==> src/rtl/alarm_controller_pkg.sv <==
// Shared types, widths and time constants for the alarm controller slice.
package alarm_controller_pkg;

    localparam int HOUR_W = 5;
    localparam int MIN_W  = 6;
    localparam int SEC_W  = 6;

    localparam int HOURS_PER_DAY = 24;
    localparam int MIN_PER_HOUR  = 60;

    typedef enum logic [1:0] {
        ST_IDLE    = 2'd0,
        ST_ARMED   = 2'd1,
        ST_RINGING = 2'd2,
        ST_SNOOZE  = 2'd3
    } state_t;

    // True when h:m is a legal time of day.
    function automatic logic time_valid(input logic [HOUR_W-1:0] h,
                                        input logic [MIN_W-1:0]  m);
        return (h < HOUR_W'(HOURS_PER_DAY)) && (m < MIN_W'(MIN_PER_HOUR));
    endfunction

endpackage

==> src/rtl/alarm_controller_hm_add.sv <==
// hours:minutes + N minutes, wrapping past 23:59 to the next day.
// Inputs are assumed to be a legal time and N is at most 59, so at most
// one hour carry can occur.
module hm_add
    import alarm_controller_pkg::*;
#(
    parameter int N = 5
)
(
    input  logic [HOUR_W-1:0] h_in,
    input  logic [MIN_W-1:0]  m_in,
    output logic [HOUR_W-1:0] h_out,
    output logic [MIN_W-1:0]  m_out
);

    localparam int SUM_W = MIN_W + 1;
    localparam logic [SUM_W-1:0]  ADD    = SUM_W'(N);
    localparam logic [SUM_W-1:0]  WRAP   = SUM_W'(MIN_PER_HOUR);
    localparam logic [HOUR_W-1:0] H_LAST = HOUR_W'(HOURS_PER_DAY - 1);

    logic [SUM_W-1:0] m_sum;

    // Add the offset, fold minutes back below 60 and carry into the hour.
    always_comb begin
        m_sum = {1'b0, m_in} + ADD;
        h_out = h_in;
        m_out = m_sum[MIN_W-1:0];
        if (m_sum >= WRAP) begin
            m_out = MIN_W'(m_sum - WRAP);
            h_out = (h_in == H_LAST) ? '0 : h_in + HOUR_W'(1);
        end
    end

endmodule

==> src/rtl/alarm_controller.sv <==
// Alarm controller: stores an alarm time, watches the running clock from
// digital_clock and drives ringing / snooze status for the buzzer logic.
//
//   state      | meaning
//   -----------+-------------------------------------------------------
//   ST_IDLE    | alarm disabled (arm low)
//   ST_ARMED   | waiting for the clock to reach the target time
//   ST_RINGING | alarm sounding; ring timer running
//   ST_SNOOZE  | silenced; waiting for the snooze target time
module alarm_controller
    import alarm_controller_pkg::*;
#(
    parameter int SNOOZE_MIN = 5,
    parameter int RING_SEC   = 60,
    parameter int MAX_SNOOZE = 3
)
(
    input  logic              clk,
    input  logic              rst,
    input  logic [SEC_W-1:0]  seconds,
    input  logic [MIN_W-1:0]  minutes,
    input  logic [HOUR_W-1:0] hours,
    input  logic              arm,
    input  logic              set_en,
    input  logic [HOUR_W-1:0] set_hours,
    input  logic [MIN_W-1:0]  set_minutes,
    input  logic              snooze,
    input  logic              dismiss,
    output logic [HOUR_W-1:0] alarm_hours,
    output logic [MIN_W-1:0]  alarm_minutes,
    output logic              armed,
    output logic              ringing,
    output logic              snooze_active,
    output logic [1:0]        snooze_count
);

    localparam logic [7:0] RING_LOAD = 8'(RING_SEC);
    localparam logic [1:0] SNZ_MAX   = 2'(MAX_SNOOZE);

    state_t            state, state_nxt;
    logic [SEC_W-1:0]  seconds_q;
    logic [HOUR_W-1:0] alarm_h, alarm_h_nxt;
    logic [MIN_W-1:0]  alarm_m, alarm_m_nxt;
    logic [HOUR_W-1:0] target_h, target_h_nxt;
    logic [MIN_W-1:0]  target_m, target_m_nxt;
    logic [7:0]        ring_left, ring_left_nxt;
    logic [1:0]        snz_cnt, snz_cnt_nxt;

    logic              sec_chg;
    logic              hit;
    logic              set_ok;
    logic              ring_done;
    logic [HOUR_W-1:0] snz_h;
    logic [MIN_W-1:0]  snz_m;

    hm_add #(
        .N (SNOOZE_MIN)
    ) u_snooze_add (
        .h_in  (hours),
        .m_in  (minutes),
        .h_out (snz_h),
        .m_out (snz_m)
    );

    // Event decode: a new second, the target minute starting, a legal set.
    // The ring timer counts down from RING_SEC; the second change that
    // would take it to zero ends the ring.
    always_comb begin
        sec_chg   = (seconds != seconds_q);
        hit       = sec_chg && (seconds == '0) &&
                    (hours == target_h) && (minutes == target_m);
        set_ok    = set_en && time_valid(set_hours, set_minutes);
        ring_done = sec_chg && (ring_left == 8'd1);
    end

    // Next-state logic, in priority order: disarm, set, dismiss, timeout,
    // snooze, hit.
    always_comb begin
        state_nxt     = state;
        alarm_h_nxt   = alarm_h;
        alarm_m_nxt   = alarm_m;
        target_h_nxt  = target_h;
        target_m_nxt  = target_m;
        ring_left_nxt = ring_left;
        snz_cnt_nxt   = snz_cnt;

        if (!arm) begin
            state_nxt   = ST_IDLE;
            snz_cnt_nxt = '0;
        end else if (set_ok) begin
            // A new alarm time restarts the event from scratch, including
            // when leaving IDLE on the same cycle.
            alarm_h_nxt  = set_hours;
            alarm_m_nxt  = set_minutes;
            target_h_nxt = set_hours;
            target_m_nxt = set_minutes;
            snz_cnt_nxt  = '0;
            state_nxt    = ST_ARMED;
        end else begin
            unique case (state)
                ST_IDLE: begin
                    state_nxt    = ST_ARMED;
                    target_h_nxt = alarm_h;
                    target_m_nxt = alarm_m;
                end
                ST_ARMED: begin
                    if (hit) begin
                        state_nxt     = ST_RINGING;
                        ring_left_nxt = RING_LOAD;
                    end
                end
                ST_RINGING: begin
                    if (dismiss || ring_done) begin
                        state_nxt    = ST_ARMED;
                        snz_cnt_nxt  = '0;
                        target_h_nxt = alarm_h;
                        target_m_nxt = alarm_m;
                    end else begin
                        if (sec_chg) begin
                            ring_left_nxt = ring_left - 8'd1;
                        end
                        // Once the snooze budget is spent the button is ignored.
                        if (snooze && (snz_cnt < SNZ_MAX)) begin
                            state_nxt    = ST_SNOOZE;
                            snz_cnt_nxt  = snz_cnt + 2'd1;
                            target_h_nxt = snz_h;
                            target_m_nxt = snz_m;
                        end
                    end
                end
                ST_SNOOZE: begin
                    if (dismiss) begin
                        state_nxt    = ST_ARMED;
                        snz_cnt_nxt  = '0;
                        target_h_nxt = alarm_h;
                        target_m_nxt = alarm_m;
                    end else if (hit) begin
                        state_nxt     = ST_RINGING;
                        ring_left_nxt = RING_LOAD;
                    end
                end
                default: state_nxt = ST_IDLE;
            endcase
        end
    end

    // State and datapath registers with synchronous active-low reset.
    always_ff @(posedge clk) begin
        if (!rst) begin
            state     <= ST_IDLE;
            seconds_q <= '0;
            alarm_h   <= '0;
            alarm_m   <= '0;
            target_h  <= '0;
            target_m  <= '0;
            ring_left <= '0;
            snz_cnt   <= '0;
        end else begin
            state     <= state_nxt;
            seconds_q <= seconds;
            alarm_h   <= alarm_h_nxt;
            alarm_m   <= alarm_m_nxt;
            target_h  <= target_h_nxt;
            target_m  <= target_m_nxt;
            ring_left <= ring_left_nxt;
            snz_cnt   <= snz_cnt_nxt;
        end
    end

    // Status outputs are pure decodes of registered state.
    always_comb begin
        alarm_hours   = alarm_h;
        alarm_minutes = alarm_m;
        armed         = (state != ST_IDLE);
        ringing       = (state == ST_RINGING);
        snooze_active = (state == ST_SNOOZE);
        snooze_count  = snz_cnt;
    end

endmodule
==> config.mk <==
export PLATFORM = asap7
export DESIGN_NAME = alarm_controller
export DESIGN_NICKNAME = d
export VERILOG_FILES = /design/src/rtl/alarm_controller_pkg.sv /design/src/rtl/alarm_controller_hm_add.sv /design/src/rtl/alarm_controller.sv
export SDC_FILE = /design/constraint.sdc
export NUM_CORES = 1
export LEC_CHECK = 0
export BUFFER_PORTS_ARGS = -buffer_cell BUFx2_ASAP7_75t_R
export CORE_ASPECT_RATIO = 2
export CORE_MARGIN = 1
export CORE_UTILIZATION = 30
export CORNER = TC
export CTS_CLUSTER_DIAMETER = 30
export DETAILED_ROUTE_END_ITERATION = 8
export REMOVE_ABC_BUFFERS = 1
export SYNTH_ARGS = -nofsm -noshare
export SYNTH_HDL_FRONTEND = slang
export SYNTH_SLANG_ARGS = --single-unit
==> constraint.sdc <==
# times in ps, capacitances in fF
create_clock -name clk -period 380 [get_ports clk]
set_input_delay 38 -clock clk [delete_from_list [all_inputs] [get_ports clk]]
set_output_delay 38 -clock clk [all_outputs]
set_load 1 [all_outputs]
==> results of run 1 <==
[final timing paths]
check,start,endpoint,slack [ps]
setup / recovery,ring_left[1],target_m[1],31
hold / removal,seconds[0],seconds_q[0],6
setup reg to reg,ring_left[1],target_m[1],31
hold reg to reg,target_h[4],target_h[4],72
[state kept, by name, summed over array words and instances, names as in the netlist]
signal	flops
target_h	5
snooze_count	2
alarm_minutes	6
target_m	6
state	2
alarm_hours	5
seconds_q	6
ring_left	8
[through the flow]
stage	worst slack [ps]	area [um2]
6_report	31.20	46.38
4_1_cts	32.91	46.38
2_1_floorplan	34.15	37.66
3_3_place_gp	32.72	45.61
3_5_place_dp	31.05	45.61
5_1_grt	21.72	46.38
[final cells by class]
class                   count  area (um2)
multi-input cells         224       24.55
fillers                   638       81.79
inverters                  33       1.443
clock buffers               8      0.7727
repair buffers             59       4.505
flip-flops and latches     40       11.66
well taps                 118       3.441
[placed cells by master, fill, tap and decap left out, types with 12 or more instances in the layout]
master and count:
BUFx2 51, DFFHQNx1 40, INVx1 33, AO21x1 28, OA211x2 24, OA21x2 20, XOR2x2 18, AOI21x1 15
NAND2x1 14, AND2x2 14, OR3x1 13, NOR2x1 12
[metal layers]
layer  vias to the layer above  track usage [%]
M3                         106            16.35
M1                        1206                -
M6                           0                0
M4                          30            1.640
M2                        1629            10.95
M7                           -                0
M5                           0            2.328
[report_power, final]
group / switching [uW] / leakage [uW] / total (uW) / internal, uW
registers: 4.37 / 0.00894 / 135 / 131
clock network: 41.9 / 0.000870 / 75.7 / 33.8
logic: 31.8 / 0.0302 / 68.0 / 36.2
[kinds of logic after synthesis]
group	Yosys count	share of synthesized area, %
xor gates and xnor gates	24	9.742
buffers and inverters	54	8.339
and+or+nand+nor	99	24.39
DFF	40	29.52
AOI/OAI and AO/OA	101	28.01
[worst reg2reg max path: cells and delay by family (launching register included)]
kind,cells,stage delay (ps)
buffers and inverters,1,30
DFF,1,70
AOI/OAI and AO/OA,4,119
and+or+nand+nor,3,127
==> flow_summary.ini, run 1 <==
[yosys]
yosys.area.top_type = DFFHQNx1
synthCells = 318
synth_ff_type = DFFHQNx1
synth.ff_latch_count = 40
async_flop_share_pct = 0
synth_area_um2 = 39.51
synth.yosys.warnings = 1
synth_area_per_cell_um2 = 0.1243
synthTopCellsByArea = DFFHQNx1 30%, XOR2x2 7.3%, OA211x2 7.1%
synth_common_cells = 40 x DFFHQNx1, 33 x INVx1, 28 x AO21x1
synth.distinct_cells = 34
ys_seq_area_share_pct = 29.52
yosysMostFrequentCell = DFFHQNx1
synth_top_area_share_pct = 29.52

[clocking]
cts_root_buf = BUFx4
cts_setup_buffers = 0
clkLatencyLatePin_ps = 57
cts_max_path_buffers = 2
ctsHtreeMaxLevel = 2
holdBufCountCts = 0
cts.sinks = 40
cts.repair.resized = 0
cts.clk_slew.worst_paths_ps = 25
numCtsBuffers = 5
tritoncts = built

[job]
drv_cap = 0

[timing]
hold_violations = 0
setup_viol = 0
final_max_slew_viol_count = 0
clock_skew_ps = 3.702
rsz0062_at_grt = no
period_needed_ps = 348.8
hold_ws_ps = 5.676
fmax_ghz = 2.867
tightestPinTransition_ps = 115.0
fin_crit_sh_pct = 91.79
relSlewSlack_pct = 64.06
setup_tns_ps = 0

[setup_path]
reg2regPathDepth = 8
cpMaxStageDelayCell = DFFHQNx1
cp.depth = 8
path_cells = AND4x1, AND5x1, OA21x2, BUFx3, NOR2x1, OA211x2, AO21x1, OA21x2
cp.arrival_ps = 402
cp_num_buf_inv = 1
max_stage_delay_ps = 70
critPathMaxFanout = 11
required_ps = 433
cp-end-kind = flop
cp_top_family = simple AND/OR/NAND/NOR gates
crit_path_start_kind = flop
worstSetupPathType = flop to flop
path_common_cell = OA21x2

[worst_hold_path]
min_path_cells = 2
hp-class = input pin to flop

[finish]
nets = 397
area_delta_synth_final_pct = 17.38
final_cells = 482
final_core_util_pct = 36.18
antenna_cells = 0
drive_gt1_share_pct = 45.33

[floorplanning]
die_y_um = 18.23
io-pin-count = 50
initial_core_util_pct = 30.83
rows = 59
die_x_um = 10.11
die-area_um2 = 184.4
core_um2 = 128.2

[drt]
routed_wl_um = 949
wire_per_inst_um = 1.969
dr.pass1.iters = 4
via_per_inst = 6.164
ant_nets = 0
drc = 0
top_layer_used = M5
m3_length_um = 565
m4WireLength_um = 44
wl_m2_um = 299
dr.first_iter.drc_count = 46
vias = 2971

[status]
status = finished clean

[global_route]
track_usage_pct = 6.567
grt_max_degree = 29
grt_pass1_wl_um = 1482
grt_pass1_vias = 3038
grt-ovfl-total = 0

[power_and_ir_drop]
p_leak_uw = 0.04005
irDropWorstVdd_uv = 1481
p_per_area_nw_per_um2 = 6012
power.total_uw = 278.8

[placement]
port_buffers = 49
place.gp.congestion = 0.5233
post-place-cells = 474
dpl.hpwl_um = 765.3
Note: power is estimated with default switching activity, not from simulation.
==> run 2, diff against run 1 <==
--- a/config.mk
+++ b/config.mk
@@ -12,6 +12,7 @@
 export CORNER = TC
 export CTS_CLUSTER_DIAMETER = 30
 export DETAILED_ROUTE_END_ITERATION = 8
+export MAX_ROUTING_LAYER = M5
 export REMOVE_ABC_BUFFERS = 1
 export SYNTH_ARGS = -nofsm -noshare
 export SYNTH_HDL_FRONTEND = slang
==> run 2 against run 1 <==
Sequential share of layout area unchanged. Count of clock-buffer cells in the layout unchanged. Register-to-register slack worse by 3 ps. Design area unchanged. Power about the same. Worst setup slack worse by 3.5 ps. Via count down 0.44%. First-iteration DRC count up 17%. Clock power about the same. Fmax down 0.99%. Largest cell class unchanged. Largest power group unchanged.
==> flow_summary.ini, run 2 (synthesis gave the netlist of run 1 again) <==
[finish]
final_common_cell = BUFx2
seqCellArea_um2 = 11.66
top_register = ring_left
multiInputGateArea_um2 = 24.55
final_cell_mix = 51 x BUFx2, 40 x DFFHQNx1, 33 x INVx1
nets = 397
final.fill_count = 685
area_delta_synth_final_pct = 17.38
final_core_util_pct = 36.18
drive_gt1_share_pct = 45.33
largest_reg_flops = 8
antenna_cells = 0

[setup_path]
crit_path_start_kind = flop
critPathMaxFanout = 11
cp.arrival_ps = 407
cp-end-kind = flop
required_ps = 434
worstSetupPathType = flop to flop

[timing]
setup_tns_ps = 0
setup_ws_ps = 27.71
rsz0062_at_grt = no
clock_skew_ps = 2.578
fin_crit_sh_pct = 92.71
relSlewSlack_pct = 64.72
setup_viol = 0
tightestPinTransition_ps = 112.9
period_needed_ps = 352.3
final_max_slew_viol_count = 0
fmax_ghz = 2.839
hold_violations = 0

[floorplanning]
core_um2 = 128.2
die_y_um = 18.23
die-area_um2 = 184.4
io-pin-count = 50
rows = 59
die_x_um = 10.11
initial_core_util_pct = 30.83

[clocking]
ctsHtreeMaxLevel = 2
numCtsBuffers = 5
holdBufCountCts = 0
tritoncts = built
cts.sinks = 40
cts_root_buf = BUFx4
clkLatencyLatePin_ps = 57
cts.repair.resized = 0
cts_max_path_buffers = 2
cts.clk_slew.worst_paths_ps = 24
cts_setup_buffers = 0

[placement]
place_ws_ps = 30.23
place.gp.congestion = 0.5674
port_buffers = 49
dpl.hpwl_um = 768.4

[global_route]
grt_max_degree = 29
grt_pass1_vias = 3084
grt-ovfl-total = 0
track_usage_pct = 8.536
grt_pass1_wl_um = 1477

[power_and_ir_drop]
p_per_area_nw_per_um2 = 6007
p_leak_uw = 0.04005
irDropWorstVdd_uv = 1693

[drt]
vias = 2958
via_per_inst = 6.137
wire_per_inst_um = 1.969
dr.first_iter.drc_count = 54
dr.pass1.iters = 3
routed_wl_um = 949
drc = 0
ant_nets = 0

[job]
drv_cap = 0

[status]
status = finished clean

[worst_hold_path]
hp-class = input pin to flop
-- run 2: cell counts in the layout (fill, tap and decap cells not counted) --
Identical to the previous run, type by type.
-- run 2: path summary, 6_finish.rpt --
kind | from | to | slack (ps) | depth (start not counted)
worst max-delay path | ring_left[1] | target_m[1] | 28 | 8
worst max register to register | ring_left[1] | target_m[1] | 28 | 8
worst min-delay path | seconds[0] | seconds_q[0] | 6 | 2
worst min register to register | target_h[4] | target_h[4] | 72 | 2
-- run 2: worst max-delay path: stages, from the launching register on --
cell and delay, ps:
DFFHQNx1 70, AND4x1 44, AND5x1 49, OA21x2 30, BUFx3 30, NOR2x1 34
OA211x2 43, AO21x1 23, OA21x2 23
-- run 2: stage by stage --
stage | hold WS [ps] | area (um2) | instances | power, uW
finish | 5.707 | 46.38 | 482 | 278.6
global route | 4.547 | 46.38 | 482 | 286.7
CTS | 5.057 | 46.38 | 482 | 280.1
floorplan | 39.85 | 37.66 | 297 | 185.2
global placement | 68.53 | 45.61 | 474 | 208.0
detailed placement | 68.93 | 45.61 | 474 | 208.6
-- run 2: power breakdown --
part	switching (uW)	internal [uW]
sequential	4.31	131
clock	41.8	33.8
combinational	31.7	36.1
-- run 2: routing by layer --
metal,vias up,share of wire [%],GRT usage [%],routed length (um)
M1,1206,-,-,-
M2,1610,33,11.60,309
M3,111,58,15.81,552
M4,31,4.6,1.348,44
M5,0,4.5,2.464,43
M6,0,0,-,0
M7,-,0,-,0
-- run 2: layout make-up --
cell class / instances / area share [%]
Clock buffer: 8 / 1.666
Inverter: 33 / 3.112
Multi-Input combinational cell: 224 / 52.94
Sequential cell: 40 / 25.15
Tap cell: 118 / 7.419
Timing Repair Buffer: 59 / 9.714
==> run 3, diff against run 2 <==
--- a/config.mk
+++ b/config.mk
@@ -14,6 +14,7 @@
 export DETAILED_ROUTE_END_ITERATION = 8
 export MAX_ROUTING_LAYER = M5
 export REMOVE_ABC_BUFFERS = 1
+export SLEW_MARGIN = 20
 export SYNTH_ARGS = -nofsm -noshare
 export SYNTH_HDL_FRONTEND = slang
 export SYNTH_SLANG_ARGS = --single-unit
==> constraint.sdc (replaced) <==
# times in ps, capacitances in fF
create_clock -name clk -period 350 [get_ports clk]
set_input_delay 35 -clock clk [delete_from_list [all_inputs] [get_ports clk]]
set_output_delay 35 -clock clk [all_outputs]
set_load 1 [all_outputs]
==> run 3 against run 2 <==
Power up 8.4%. Worst setup slack got worse by 13 ps. Clock power grew 7.9%. Via count increased by 0.30%. Sequential power rose by 9%. Design area grew 0.53%. Fmax grew 5.0%. Sequential share of layout area is 0.13 points lower. Cell count rose by 0.62%. Routed wire length decreased by 1.8%. Critical path depth is the same. Critical endpoint is now target_m[3].
==> flow_summary.ini, run 3 (synthesis gave the netlist of run 1 again) <==
[global_route]
grt_max_degree = 29
grt-ovfl-total = 0
grt_pass1_wl_um = 1461
track_usage_pct = 8.428
grt_pass1_vias = 2975

[floorplanning]
die-area_um2 = 184.4
io-pin-count = 50
initial_core_util_pct = 30.83
die_x_um = 10.11
rows = 59
core_um2 = 128.2
die_y_um = 18.23

[worst_hold_path]
hp-start = seconds[4]
hp-class = input pin to flop

[setup_path]
critPathMaxFanout = 18
endpoint = target_m[3]
crit_path_start_kind = flop
r2r_slack_ps = 15
cp.arrival_ps = 378
r2r-start = ring_left[2]
max_stage_delay_ps = 65
r2r_end = target_m[3]
reg2regPathDepth = 8
cpMaxStageDelayCell = DFFHQNx1
path_cells = AND4x1, AND5x1, OA21x2, OA21x2, OAI21x1, BUFx6f, AO221x1, AOI21x1
cp.depth = 8
worstSetupPathType = flop to flop
cp-end-kind = flop
cp_num_buf_inv = 1
cp-startpoint = ring_left[2]
cp_top_family = compound AO/OA/AOI/OAI gates
path_common_cell = OA21x2
required_ps = 392

[finish]
drive_gt1_share_pct = 45.78
nets = 400
antenna_cells = 0
area_delta_synth_final_pct = 18.01
final_common_cell = BUFx2
final_cell_mix = 52 x BUFx2, 40 x DFFHQNx1, 33 x INVx1
top_register = ring_left
fin_area_um2 = 46.63
largest_reg_flops = 8

[placement]
placed_cell_area_um2 = 45.52
dpl.hpwl_um = 750.6
place.gp.congestion = 0.5583
port_buffers = 49

[timing]
final_max_slew_viol_count = 0
hold_violations = 0
setup_tns_ps = 0
setup_viol = 0
relSlewSlack_pct = 46.04
period_needed_ps = 335.4
fin_crit_sh_pct = 95.83
rsz0062_at_grt = no
clock_skew_ps = 3.410
tightestPinTransition_ps = 172.7
fmax_ghz = 2.981

[power_and_ir_drop]
p_per_area_nw_per_um2 = 6476
irDropWorstVdd_uv = 1338
p_leak_uw = 0.04072

[drt]
dr.first_iter.drc_count = 37
wire_per_inst_um = 1.922
routed_wl_um = 932
wl_m2_um = 307
via_per_inst = 6.118
top_layer_used = M5
vias = 2967
ant_nets = 0
dr.pass1.iters = 3
drc = 0
m3_length_um = 550
m4WireLength_um = 42

[clocking]
cts.clk_slew.worst_paths_ps = 23
tritoncts = built
cts.sinks = 40
ctsHtreeMaxLevel = 2
cts_max_path_buffers = 2
cts_root_buf = BUFx4
cts.repair.resized = 0
numCtsBuffers = 5
clkLatencyLatePin_ps = 57

[job]
drv_cap = 0

[status]
status = finished clean
==> run 3: cell count changes in the layout (fill, tap and decap cells not counted), sizes merged <==
cell	change
BUF	+3
==> run 3: worst register-to-register path: stages, from the launching register on <==
cell and delay, ps:
DFFHQNx1 65, AND4x1 42, AND5x1 48, OA21x2 40, OA21x2 34, OAI21x1 12
BUFx6f 30, AO221x1 38, AOI21x1 13
==> run 3: report_power, final <==
part / internal [uW] / switching [uW] / leakage (uW) / total, uW
Clock: 36.7 / 44.9 / 0.000870 / 81.6
Combinational: 39.0 / 34.7 / 0.0309 / 73.7
Sequential: 142 / 4.64 / 0.00894 / 147
==> run 3: how the worst min path moves through the flow <==
stage | to | slack, ps | cells after the start
6_report | seconds_q[4] | 3 | 2
5_1_grt | seconds_q[4] | 0.9 | 2
4_1_cts | seconds_q[0] | 2 | 2
3_5_place_dp | seconds_q[0] | 66 | 2
3_3_place_gp | seconds_q[4] | 66 | 2
2_1_floorplan | snooze_count[0] | 37 | 1
==> run 3: area by class of cell <==
type                    instances  area, um2
clock buffers                   8     0.7727
fillers                       661      81.55
inverters                      33      1.443
multi-input cells             224      24.55
flip-flops and latches         40      11.66
well taps                     118      3.441
repair buffers                 62      4.753
==> run 3: through the flow <==
| stage | util, % | hold slack (ps) | power [uW] | std cells | setup WS [ps] |
|---|---|---|---|---|---|
| 2_1_floorplan | - | 36.85 | 201.1 | 297 | 4.146 |
| 3_3_place_gp | 35.51 | 65.62 | 225.3 | 473 | 13.49 |
| 3_5_place_dp | 35.51 | 66.08 | 226.1 | 473 | 11.00 |
| 4_1_cts | 36.12 | 1.554 | 303.6 | 481 | 6.968 |
| 5_1_grt | 36.38 | 0.8749 | 311.4 | 485 | 6.243 |
| 6_report | 36.38 | 3.391 | 302.0 | 485 | 14.58 |
==> run 3: layer usage <==
metal	up-vias	global-route usage, %
M7	-	-
M1	1212	-
M3	106	15.73
M6	0	-
M5	0	2.102
M4	30	1.258
M2	1619	11.68
==> run 3: what timing repair did <==
item,4_1_cts,5_1_grt
endpoints found under the hold margin,0,1
setup buffers,0,3
hold buffers,0,1
setup endpoints to repair,0,1
